## src/rtl/reg_bank_arbiter.sv

```systemverilog
// Round-robin write arbiter in front of an eight-entry register bank.
// Grants at most one pending write per cycle and exposes the bank on a combinational read port.
module reg_bank_arbiter #(
    parameter int WIDTH = 16,
    parameter int AW    = 3
) (
    input  logic               clk,
    input  logic               reset,
    input  logic [3:0]         req,
    input  logic [4*AW-1:0]    wr_addr,
    input  logic [4*WIDTH-1:0] wr_data,
    output logic [3:0]         ack,
    input  logic [AW-1:0]      raddr,
    output logic [WIDTH-1:0]   rdata,
    output logic [1:0]         last_grant,
    output logic [15:0]        wr_count
);

    localparam int DEPTH = 2 ** AW;

    logic [WIDTH-1:0] bank_r [DEPTH];
    logic [1:0]       ptr_r;
    logic [1:0]       last_grant_r;
    logic [15:0]      wr_count_r;

    logic [3:0]       rot_s;
    logic [1:0]       off_s;
    logic [1:0]       winner_s;
    logic             grant_s;
    logic [3:0]       ack_s;
    logic [AW-1:0]    sel_addr_s;
    logic [WIDTH-1:0] sel_data_s;

    // Rotate requests so bit 0 is the requester currently holding top priority.
    always_comb begin
        rot_s = req;
        case (ptr_r)
            2'd0:    rot_s = req;
            2'd1:    rot_s = {req[0], req[3:1]};
            2'd2:    rot_s = {req[1:0], req[3:2]};
            2'd3:    rot_s = {req[2:0], req[3]};
            default: rot_s = req;
        endcase
    end

    // Priority-encode the rotated vector, then map the offset back to a requester index.
    always_comb begin
        off_s   = 2'd0;
        grant_s = 1'b1;
        casez (rot_s)
            4'b???1: off_s = 2'd0;
            4'b??10: off_s = 2'd1;
            4'b?100: off_s = 2'd2;
            4'b1000: off_s = 2'd3;
            default: begin
                off_s   = 2'd0;
                grant_s = 1'b0;
            end
        endcase
        winner_s = ptr_r + off_s;
    end

    // Acknowledge is gated by reset so an in-flight grant vanishes the moment reset rises.
    always_comb begin
        ack_s = 4'b0000;
        if (grant_s && !reset) begin
            ack_s = 4'b0001 << winner_s;
        end else begin
            ack_s = 4'b0000;
        end
    end

    // Route the winning requester's address and payload to the bank write port.
    always_comb begin
        sel_addr_s = wr_addr[0 +: AW];
        sel_data_s = wr_data[0 +: WIDTH];
        case (winner_s)
            2'd0: begin
                sel_addr_s = wr_addr[0*AW +: AW];
                sel_data_s = wr_data[0*WIDTH +: WIDTH];
            end
            2'd1: begin
                sel_addr_s = wr_addr[1*AW +: AW];
                sel_data_s = wr_data[1*WIDTH +: WIDTH];
            end
            2'd2: begin
                sel_addr_s = wr_addr[2*AW +: AW];
                sel_data_s = wr_data[2*WIDTH +: WIDTH];
            end
            2'd3: begin
                sel_addr_s = wr_addr[3*AW +: AW];
                sel_data_s = wr_data[3*WIDTH +: WIDTH];
            end
            default: begin
                sel_addr_s = wr_addr[0 +: AW];
                sel_data_s = wr_data[0 +: WIDTH];
            end
        endcase
    end

    // Bank storage: single write port, cleared asynchronously.
    always_ff @(posedge clk or posedge reset) begin
        if (reset) begin
            for (int i = 0; i < DEPTH; i++) begin
                bank_r[i] <= {WIDTH{1'b0}};
            end
        end else if (grant_s) begin
            bank_r[sel_addr_s] <= sel_data_s;
        end
    end

    // Priority pointer, last-grant index and commit counter advance only on a grant.
    always_ff @(posedge clk or posedge reset) begin
        if (reset) begin
            ptr_r        <= 2'd0;
            last_grant_r <= 2'd0;
            wr_count_r   <= 16'd0;
        end else if (grant_s) begin
            ptr_r        <= winner_s + 2'd1;
            last_grant_r <= winner_s;
            wr_count_r   <= wr_count_r + 16'd1;
        end
    end

    assign ack        = ack_s;
    assign rdata      = bank_r[raddr];
    assign last_grant = last_grant_r;
    assign wr_count   = wr_count_r;

endmodule

```

## config.mk

```make
export PLATFORM = asap7
export DESIGN_NAME = reg_bank_arbiter
export DESIGN_NICKNAME = d
export VERILOG_FILES = /design/src/rtl/reg_bank_arbiter.sv
export SDC_FILE = /design/constraint.sdc
export NUM_CORES = 1
export LEC_CHECK = 0
export ABC_CLOCK_PERIOD_IN_PS = 677
export BUFFER_PORTS_ARGS = -buffer_cell BUFx2_ASAP7_75t_R
export CAP_MARGIN = 10
export CORE_MARGIN = 0.75
export CORE_UTILIZATION = 41
export CORNER = BC
export CTS_CLUSTER_SIZE = 20
export DETAILED_ROUTE_END_ITERATION = 12
export MAX_ROUTING_LAYER = M5
export PLACE_DENSITY_LB_ADDON = 0.15
export SLEW_MARGIN = 20
export SYNTH_ARGS = -nofsm -noshare
export SYNTH_HDL_FRONTEND = slang
export SYNTH_SLANG_ARGS = --single-unit
```

## constraint.sdc

```tcl
# times in ps, capacitances in fF
create_clock -name clk -period 677 [get_ports clk]
set_clock_uncertainty 20 [all_clocks]
set_input_delay 135.4 -clock clk [delete_from_list [all_inputs] [get_ports clk]]
set_output_delay 135.4 -clock clk [all_outputs]
set_load 5 [all_outputs]
```

==> Word level (Yosys, flattened, before mapping) <==
Index checks and enable logic that the tools add are counted.
{ "totals": {"output_inout_bits": 38, "regBits": 148, "input_bits": 85, "word_cells": 47} }
{ "classes": {"reduce_logical": 6, "shifts": 1, "n_eq_ne": 9, "n_lt_le_gt_ge": 3, "mux": 12, "bitwise_logic": 2, "addsub": 3} }
{ "op_table": {"columns": ["op", "n"], "rows": [
  ["128-bit bitwise mux", 1],
  ["16-bit case mux with 4 select lines", 1],
  ["16-bit binary-select mux with 3-bit select", 1],
  ["16-bit demux with 3-bit select", 1],
  ["16-bit 2-to-1 mux", 3],
  ["16-bit by 1-bit adder with 16-bit output, second input constant", 1],
  ["4-bit case mux with 4 select lines", 1],
  ["3-bit case mux with 4 select lines", 1],
  ["2-bit equality test, second input constant", 5],
  ["4-bit greater-or-equal comparator, second input constant", 2],
  ["3-bit inverter with 4-bit output", 2],
  ["2-bit case mux with 3 select lines", 1],
  ["2-bit by 1-bit equality test with 1-bit output, second input constant", 2],
  ["4-bit equality test, second input constant", 1],
  ["2-bit logical NOT", 2],
  ["4-bit by 1-bit less-than comparator with 1-bit output, second input constant", 1],
  ["4-bit 2-to-1 mux", 1],
  ["4-bit OR reduction", 1],
  ["1-bit by 2-bit << shifter with 4-bit output, first input constant", 1],
  ["3-bit equality test, second input constant", 1],
  ["2-bit by 1-bit adder with 2-bit output, second input constant", 1],
  ["2-bit adder", 1],
  ["1-bit logical AND", 2],
  ["1-bit logical NOT", 1],
  ["1-bit 2-to-1 mux", 1]
]} }

==> Longest topological paths before layout <==
Gate-level depths: netlist of run 1.
{ "logic_depth": {"word_depth": 13, "depth_mapped": 10} }

==> Worst setup path after synthesis of run 1 <==
OpenSTA, ideal clock, no wires.
{ "synth_timing": {"kind": "input to output", "start": "input reset", "end": "output ack[0]", "n_path_buf": 0, "stages": 3, "path_slack_ps": -2.4, "required_ps": 521.6, "arrival_time_ps": 524.0, "path_cell_list": "INVx1 -> AND2x2 -> AND2x2"} }
{ "synth_via": {"elab_chain_len": 3} }
{ "synth_rtl": {"columns": ["item", "line_no", "source"], "rows": [
  ["start, declared", "8", "input logic reset,"],
  ["1-bit logical NOT (no source line)", null, null],
  ["1-bit logical AND", "66", "if (grant_s && !reset) begin"],
  ["4-bit 2-to-1 mux", "66", null],
  ["end, declared", "12", "output logic [3:0] ack,"]
]} }
Every way passes these cells.

==> Worst setup path after layout of run 1 <==
{ "layout_timing": {"start": "input raddr[0]", "end": "output rdata[2]"} }
{ "layout_via": {"elab_chain_len": 4} }
{ "layout_rtl": {"columns": ["item", "line_no", "source"], "rows": [
  ["start, declared", "13", "input logic [AW-1:0] raddr,"],
  ["3-bit inverter with 4-bit output (implied by the code)", "126", "assign rdata = bank_r[raddr];"],
  ["16-bit binary-select mux with 3-bit select", "126", null],
  ["16-bit 2-to-1 mux (implied by the code) (2 in a row)", "126", null],
  ["end, declared", "14", "output logic [WIDTH-1:0] rdata,"]
]} }
Every way passes these cells. The select of a mux whose other input is x is not followed.

==> results.yml, run 1 <==
sta:
  max_freq_ghz: 1.83
  setup_viol: 0
  fin_ws_ps: 129
  tightest_slew_ps: 231
  tns_ps: 0
  slew_viol_final: 0
  period_needed_ps: 548
  finalHoldViolCount: 0
  max-slew-margin-rel: 0.279
  rsz0062_at_grt: "false"
  finalHoldWorstSlack_ps: 18.8
  fin_crit_sh: 0.809
floorplanning:
  io-pin-count: 123
  dieArea_um2: 368
  die_h_um: 19.2
  coreArea_um2: 310
  dieWidth_um: 19.2
  initial_utilization: 0.414
  num_rows: 65
power_and_ir_drop:
  intPower_mw: 1.20
  power.share.sequential: 0.381
  clockPowerShare: 0.166
  power_frac_comb: 0.453
  p_sw_frac: 0.362
  leakagePower_nw: 74.3
  irDropWorstVdd_mv: 4.00
  pwr_density_cell_nw_per_um2: 12800
  finalPower_mw: 1.88
  switching_power_mw: 0.680
cts:
  clk_latency_ps: 63
  cts_tree: "built"
  clk_pin_slew_worst_paths_ps: 14
  cts_setup_buffers: 0
  cts_resized: 0
  root_buffer: "BUFx4"
  numCtsBuffers: 17
  clk_path_buf_depth: 2
  ctsHoldBuffers: 0
  cts_max_level: 4
  numClockSinks: 148
placement:
  place.gp.congestion: 0.597
  dpl.hpwl_mm: 2.09
  io_buffers: 122
  place_ws_ps: 146
yosys:
  syn_area_um2: 128
  ys_types: 35
  seq_area_frac_synth: 0.437
  synth-seq-cells: 148
  synth_cells: 909
  ys.warnings.count: 1
  syn_avg_cell_area_um2: 0.141
  yosys-top-cells-area: "DFFASRHQNx1 (44%), OA21x2 (12%), NAND2x1 (12%), OA211x2 (5.5%), INVx1 (3.0%)"
  synth_top_area_cell: "DFFASRHQNx1"
  synth_top_area_frac: 0.437
cells_and_area:
  num_antenna_cells: 0
  drive_gt1_frac: 0.392
  area_delta_synth_final_pct: 14.6
  nFillCells: 1630
  final_nets: 1220
  post-route-util: 0.475
drt:
  wirelength_mm: 3.03
  routed_via_density: 7.23
  antenna_left: 0
  vias: 9227
  drc: 0
  firstDrtPassIters: 4
  first_iter_violations: 333
  wl_per_cell_um: 2.37
global_route:
  grt_max_degree: 65
  grt_first_pass_wirelength_mm: 4.67
  grt_pass1_vias: 8351
  grt_use_total: 0.133
  grt_overflow_total: 0
run_status:
  status: "completed"
critical_path:
  cp-end-kind: "output port"
  critPathMaxFanout: 44
  worstPathArrival_ps: 392
  path_class: "in -> out"
  required_ps: 522
  worstSetupStartpointType: "input port"
run:
  cap_violations: 0
min_path:
  hold_path_class: "reg -> reg"
## power groups by stage
stage | Sequential (mW) | Combinational [mW] | Clock [mW]
floorplan | 0.702 | 0.769 | 0
global placement | 0.723 | 0.845 | 0
global route | 0.725 | 0.890 | 0.326
finish | 0.715 | 0.850 | 0.313
detailed placement | 0.721 | 0.848 | 0
CTS | 0.715 | 0.852 | 0.315
## metrics by stage
stage / instance area, um2 / instances
after global placement: 142 / 1246
after global routing: 147 / 1276
final: 147 / 1276
after CTS: 147 / 1276
after floorplan: 135 / 1056
after detailed placement: 142 / 1246
## flip-flops by register name (all words and copies together), names as in the netlist
signal,flops
last_grant,2
wr_count,16
ptr_r,2
bank_r,128
## layer usage
| layer | up-vias | track usage | share of wire | routed length [um] |
|---|---|---|---|---|
| M1 | 3386 | - | - | - |
| M2 | 5251 | 0.246 | 0.40 | 1200 |
| M3 | 497 | 0.207 | 0.50 | 1530 |
| M4 | 93 | 0.0193 | 0.066 | 201 |
| M5 | 0 | 0.0265 | 0.031 | 94 |
| M6 | 0 | - | 0 | 0 |
| M7 | - | - | 0 | 0 |
## layout by cell type, fill, tap and decap left out, types with 2 or more instances in the layout
cell         Yosys  routed
AOI21x1          5       5
AND3x1           3       3
AOI22x1          7       7
NAND2x1        180     180
BUFx12           0       2
AND4x1           3       3
OA21x2         155     155
OR4x2            3       3
INVx3            0       5
OR2x2           24      24
OR3x2            4       4
NOR2x1           6       6
OR5x1            2       2
OR4x1            7       7
AO222x2          5       5
AO211x2         10      10
XNOR2x2         13      13
AO22x1           8       8
BUFx10           0      16
INVx1           89      88
AND2x2          10      10
AO21x1          29      29
AO221x1          8       8
INVx2            3       3
BUFx2           43     124
BUFx8            0       2
OAI21x1         24      24
BUFx3           12       4
OA211x2         61      61
DFFASRHQNx1    148     148
INVx4            0       2
OR3x1           29      29
TIEHIx1          1     148
## layout make-up
class | instances | area (um2) | share of cell area
Clock inverter | 7 | 0.569 | 0.00387
Tie cell | 148 | 6.47 | 0.0440
Clock buffer | 23 | 4.33 | 0.0294
Sequential cell | 148 | 56.1 | 0.381
Multi-Input combinational cell | 601 | 62.3 | 0.424
Tap cell | 130 | 3.79 | 0.0258
Timing Repair Buffer | 127 | 9.39 | 0.0638
Inverter | 92 | 4.10 | 0.0279
## critical path: stages
cell     delay [ps]
BUFx2            56
INVx1            69
OA211x2          53
AO21x1           17
OA21x2           18
BUFx2            20
## worst paths after layout
path                                      startpoint                        end  slack (ps)  cells past startpoint
hold reg to reg            last_grant[0]$_DFFE_PP0P_  last_grant[0]$_DFFE_PP0P_          19                      1
setup / recovery                            raddr[0]                   rdata[2]         129                      6
hold / removal             last_grant[0]$_DFFE_PP0P_  last_grant[0]$_DFFE_PP0P_          19                      1
max in group asynchronous                      reset     bank_r[61]$_DFFE_PP0P_         440                      3
setup reg to reg                ptr_r[1]$_DFFE_PP0P_      bank_r[6]$_DFFE_PP0P_         277                      7
min in group asynchronous                      reset    bank_r[118]$_DFFE_PP0P_          75                      2
## cells in the mapped netlist (all sizes together)
cell and instances:
NAND2 180, OA21 155, DFFASRHQN 148, INV 92
BUF 67, OA211 61, OR3 33, AO21 29
OAI21 24, OR2 24, XNOR2 13, AND2 11
AO211 10, OR4 10, AO221 8, AO22 8
AOI22 7, NOR2 6, AO222 5, AOI21 5
AND3 3, AND4 3, OR5 2, AO31 1
AO32 1, AOI211 1, OA31 1, TIEHI 1
## kinds of logic after synthesis
| group | share of synthesized area |
|---|---|
| AOI/OAI and AO/OA | 0.281 |
| and+or+nand+nor | 0.189 |
| buffers and inverters | 0.0770 |
| DFF | 0.437 |
| xor gates and xnor gates | 0.0162 |
| other | 0.000341 |
No activity file was read; power rests on OpenSTA's default activity.
==> inputs of run 2 (changes only) <==
Settings changed: ABC_CLOCK_PERIOD_IN_PS 677 to 520.
Clock period 677 ps to 520 ps, I/O delays scaled along.
==> run 2 against run 1 <==
Effect of this change:
- count of clock-buffer cells in the layout down 1
- via count down 1.0%
- total power is 29% higher
- register-to-register slack got worse by 140 ps
- worst setup slack lost 44 ps
- combinational power is 28% higher
- sequential share of layout area fell by 0.060 points
- routed wire length fell by 5.3%
- sequential power is 30% higher
- clock power grew 30%
- first-iteration DRC count fell by 29%
- utilization rose by 0.075 points
- critical path type is now reg -> out
==> results.yml, run 2 (synthesized netlist as in run 1, its figures left out) <==
run_status:
  status: "completed"
power_and_ir_drop:
  clockPowerShare: 0.167
  power.share.sequential: 0.383
  power_frac_comb: 0.450
  switching_power_mw: 0.869
  p_sw_frac: 0.358
  pwr_density_cell_nw_per_um2: 16500
  irDropWorstVdd_mv: 4.32
  intPower_mw: 1.56
  leakagePower_nw: 74.7
cells_and_area:
  layout_commonest_cell: "NAND2x1"
  drive_gt1_frac: 0.392
  num_antenna_cells: 0
  area_delta_synth_final_pct: 14.8
  layout_common_cells: "NAND2x1 (180), OA21x2 (155), DFFASRHQNx1 (148), TIEHIx1 (148), BUFx2 (123)"
  final_nets: 1222
  top_register: "bank_r"
  nFillCells: 1596
  post-route-util: 0.475
  largest_reg_flops: 128
critical_path:
  reg2reg_from: "ptr_r[1]$_DFFE_PP0P_"
  reg2regPathDepth: 7
  path_class: "reg -> out"
  critPathMaxFanout: 17
  startpoint: "ptr_r[1]$_DFFE_PP0P_"
  path_buf_inv: 2
  path_cells: "INVx2, AOI211x1, OR2x2, AND2x2, BUFx2"
  worstPathArrival_ps: 311
  required_ps: 396
  cp_num_cells: 5
  worstSetupStartpointType: "flop"
  cp-end-kind: "output port"
  critical_path.top_delay_family: "flip-flops"
  slowest_stage: "DFFASRHQNx1"
  max_stage_delay_ps: 87
floorplanning:
  dieWidth_um: 19.2
  dieArea_um2: 368
  io-pin-count: 123
  initial_utilization: 0.414
  num_rows: 65
  die_h_um: 19.2
  coreArea_um2: 310
cts:
  clk_path_buf_depth: 2
  numCtsBuffers: 17
  clk_pin_slew_worst_paths_ps: 14
  cts_tree: "built"
  numClockSinks: 148
  ctsHoldBuffers: 0
  cts_resized: 0
  cts_setup_buffers: 0
  cts_max_level: 4
  clk_latency_ps: 64
  root_buffer: "BUFx4"
drt:
  m2Wirelength_mm: 1.20
  dr_wl_m4_um: 164
  drc: 0
  routed_via_density: 7.15
  wirelength_mm: 2.87
  wl_per_cell_um: 2.24
  first_iter_violations: 235
  vias: 9134
  highest_layer: "M5"
  firstDrtPassIters: 4
  antenna_left: 0
  route.m3.wl_mm: 1.42
sta:
  finalHoldViolCount: 0
  max-slew-margin-rel: 0.490
  tightest_slew_ps: 163
  rsz0062_at_grt: "false"
  max_freq_ghz: 2.30
  fin_crit_sh: 0.837
  finalHoldWorstSlack_ps: 18.6
  setup_viol: 0
  period_needed_ps: 435
  slew_viol_final: 0
  tns_ps: 0
global_route:
  grt_use_total: 0.125
  grt_overflow_total: 0
  grt_first_pass_wirelength_mm: 4.45
  grt_pass1_vias: 8443
  grt_max_degree: 65
placement:
  io_buffers: 122
  dpl.hpwl_mm: 1.90
  place.gp.congestion: 0.580
min_path:
  hold_path.startpoint: "last_grant[0]$_DFFE_PP0P_"
  holdPathStages: 1
  hold_path_class: "reg -> reg"
run:
  cap_violations: 0
-- run 2: cell types whose count changed in the layout (fill, tap and decap cells not counted), sizes merged --
cell,previous run,this run
BUF,150,151
-- run 2: metal layers --
| layer | global-route usage | vias to the layer above |
|---|---|---|
| M1 | - | 3389 |
| M2 | 0.233 | 5238 |
| M3 | 0.194 | 407 |
| M4 | 0.0185 | 100 |
| M5 | 0.0251 | 0 |
| M6 | - | 0 |
| M7 | - | - |
-- run 2: power by group through the flow --
stage,sequential (mW),combinational [mW],clock (mW)
after detailed placement,0.937,1.09,0
after global routing,0.942,1.14,0.421
after CTS,0.930,1.09,0.409
after global placement,0.940,1.08,0
final,0.929,1.09,0.406
after floorplan,0.914,1.00,0
-- run 2: worst paths after layout --
kind,to,slack [ps]
setup / recovery,ack[0],85
hold / removal,last_grant[0]$_DFFE_PP0P_,19
setup reg to reg,bank_r[24]$_DFFE_PP0P_,141
hold reg to reg,last_grant[0]$_DFFE_PP0P_,19
max in group asynchronous,bank_r[22]$_DFFE_PP0P_,334
min in group asynchronous,wr_count[11]$_DFFE_PP0P_,35
-- run 2: per-stage QoR --
stage	instance area (um2)	setup WS, ps	instances	total power, mW
after detailed placement	142	113	1248	2.03
after global placement	142	113	1248	2.02
after CTS	147	83.5	1277	2.43
final	147	84.9	1277	2.43
after global routing	147	73.1	1277	2.51
after floorplan	135	71.3	1056	1.91
-- run 2: cell type report --
type / instances / area (um2) / share of cell area
multi-input cells: 601 / 62.3 / 0.423
flip-flops and latches: 148 / 56.1 / 0.381
repair buffers: 129 / 9.68 / 0.0657
tie cells: 148 / 6.47 / 0.0439
clock buffers: 22 / 4.26 / 0.0289
inverters: 92 / 4.10 / 0.0278
well taps: 130 / 3.79 / 0.0257
clock inverters: 7 / 0.583 / 0.00396
-- run 2: worst reg2reg max path: stages, from the launching register on --
cell and delay (ps):
DFFASRHQNx1 87, INVx2 32, OA211x2 40, OA211x2 24, OR5x1 41, OR3x2 66, NAND2x1 34, OA21x2 19
==> inputs of run 3 (changes only) <==
Settings changed: ABC_CLOCK_PERIOD_IN_PS 520 to 365.
Clock period 520 ps to 365 ps, I/O delays scaled along.
==> run 3 against run 2 <==
Effect of this change:
- die area unchanged
- cell area up 2.1%
- clock power grew 38%
- non-clock buffer count rose by 29
- largest cell class unchanged
- largest power group unchanged
==> results.yml, run 3 (synthesized netlist as in run 1, its figures left out) <==
critical_path:
  worstPathArrival_ps: 261
  cp-end-kind: "output port"
  reg2regPathDepth: 10
  path_buf_inv: 2
  path_class: "reg -> out"
  max_stage_delay_ps: 54
  worstSetupStartpointType: "flop"
  path_cells: "INVx1, OR3x1, AO21x1, OAI21x1, AND2x2, BUFx2"
  required_ps: 272
  critical_path.top_delay_family: "flip-flops"
  critPathMaxFanout: 15
  r2r_setup_slack_ps: 49
  r2r-end: "bank_r[77]$_DFFE_PP0P_"
  slowest_stage: "DFFASRHQNx1"
  reg2reg_from: "ptr_r[1]$_DFFE_PP0P_"
cells_and_area:
  area_delta_synth_final_pct: 17.2
  final_nets: 1251
  num_antenna_cells: 0
  post-route-util: 0.485
  layout_commonest_cell: "NAND2x1"
  nFillCells: 1689
  top_register: "bank_r"
  largest_reg_flops: 128
  drive_gt1_frac: 0.407
  fin_cells: 1306
  layout_common_cells: "NAND2x1 (180), OA21x2 (155), DFFASRHQNx1 (148), TIEHIx1 (148), BUFx2 (127)"
floorplanning:
  dieWidth_um: 19.2
  io-pin-count: 123
  initial_utilization: 0.414
  coreArea_um2: 310
  die_h_um: 19.2
  num_rows: 65
  dieArea_um2: 368
power_and_ir_drop:
  pwr_density_cell_nw_per_um2: 23200
  irDropWorstVdd_mv: 4.95
  leakagePower_nw: 78.3
sta:
  slew_viol_final: 0
  tightest_slew_ps: 174
  fin_crit_sh: 0.970
  finalHoldViolCount: 0
  tns_ps: 0
  max-slew-margin-rel: 0.457
  setup_viol: 0
  period_needed_ps: 354
  max_freq_ghz: 2.82
  fin_ws_ps: 10.8
  rsz0062_at_grt: "false"
placement:
  dp.cells: 1270
  io_buffers: 122
  place.gp.congestion: 0.581
  place_ws_ps: 27.1
  dpl.hpwl_mm: 2.00
cts:
  root_buffer: "BUFx4"
  ctsHoldBuffers: 0
  clk_path_buf_depth: 2
  cts_tree: "built"
  clk_pin_slew_worst_paths_ps: 13
  clk_latency_ps: 63
  cts_resized: 0
  cts_max_level: 4
  numClockSinks: 148
  cts_setup_buffers: 7
  numCtsBuffers: 17
drt:
  firstDrtPassIters: 4
  routed_via_density: 7.03
  first_iter_violations: 232
  antenna_left: 0
  vias: 9182
  wl_per_cell_um: 2.22
  wirelength_mm: 2.89
  drc: 0
run_status:
  status: "completed"
min_path:
  hold_path_class: "reg -> reg"
  hold_path.startpoint: "last_grant[0]$_DFFE_PP0P_"
  holdPathStages: 1
  holdPathEnd: "last_grant[0]$_DFFE_PP0P_"
global_route:
  grt_first_pass_wirelength_mm: 4.53
  grt_max_degree: 92
  grt_use_total: 0.128
  grt_pass1_vias: 8574
  grt_overflow_total: 0
run:
  cap_violations: 0
[run 3: changes by cell type in the layout (fill, tap and decap cells not counted), sizes merged]
cell | before | now
INV | 99 | 95
BUF | 151 | 184
[run 3: routing by layer]
layer	wire (um)	global-route usage	vias to the layer above	share of wire
M1	-	-	3447	-
M2	1190	0.237	5194	0.41
M3	1400	0.194	440	0.48
M4	195	0.0209	101	0.067
M5	105	0.0304	0	0.036
M6	0	-	0	0
M7	0	-	-	0
[run 3: power breakdown]
group | leakage (nW) | internal, mW | total, mW | switching [mW]
Clock | 4.29 | 0.335 | 0.561 | 0.226
Sequential | 18.2 | 1.07 | 1.31 | 0.240
Combinational | 55.8 | 0.850 | 1.62 | 0.771
[run 3: cell type report]
class	instances	area, um2	share of cell area
multi-input combinational	601	62.3	0.414
sequential	148	56.1	0.373
timing repair buffer	158	12.9	0.0855
tie	148	6.47	0.0430
clock buffer	26	4.49	0.0299
inverter	92	4.10	0.0272
tap	130	3.79	0.0252
clock inverter	3	0.248	0.00165
[run 3: worst max path at each step]
stage                              start                      to  slack [ps]  cells after the start
global placement                raddr[0]                rdata[7]          28                      6
global route        ptr_r[0]$_DFFE_PP0P_                  ack[3]         0.8                      6
finish              ptr_r[0]$_DFFE_PP0P_                  ack[2]          11                      6
detailed placement                req[3]  bank_r[76]$_DFFE_PP0P_          27                      9
CTS                 ptr_r[0]$_DFFE_PP0P_                  ack[3]          11                      6
floorplan                          reset                  ack[0]          34                      3
[run 3: per-stage QoR]
step                hold WS (ps)  cell area, um2  power, mW
CTS                         18.8             150       3.51
floorplan                   17.0             135       2.73
detailed placement          18.2             145       2.93
global route                19.4             150       3.62
finish                      18.6             150       3.49
global placement            19.0             145       2.92
[run 3: worst register-to-register path, delay by kind of cell, from the launching register on]
| kind | cells | stage delay (ps) |
|---|---|---|
| AOI/OAI and AO/OA | 4 | 76 |
| DFF | 1 | 53 |
| buffers and inverters | 3 | 62 |
| and+or+nand+nor | 3 | 89 |
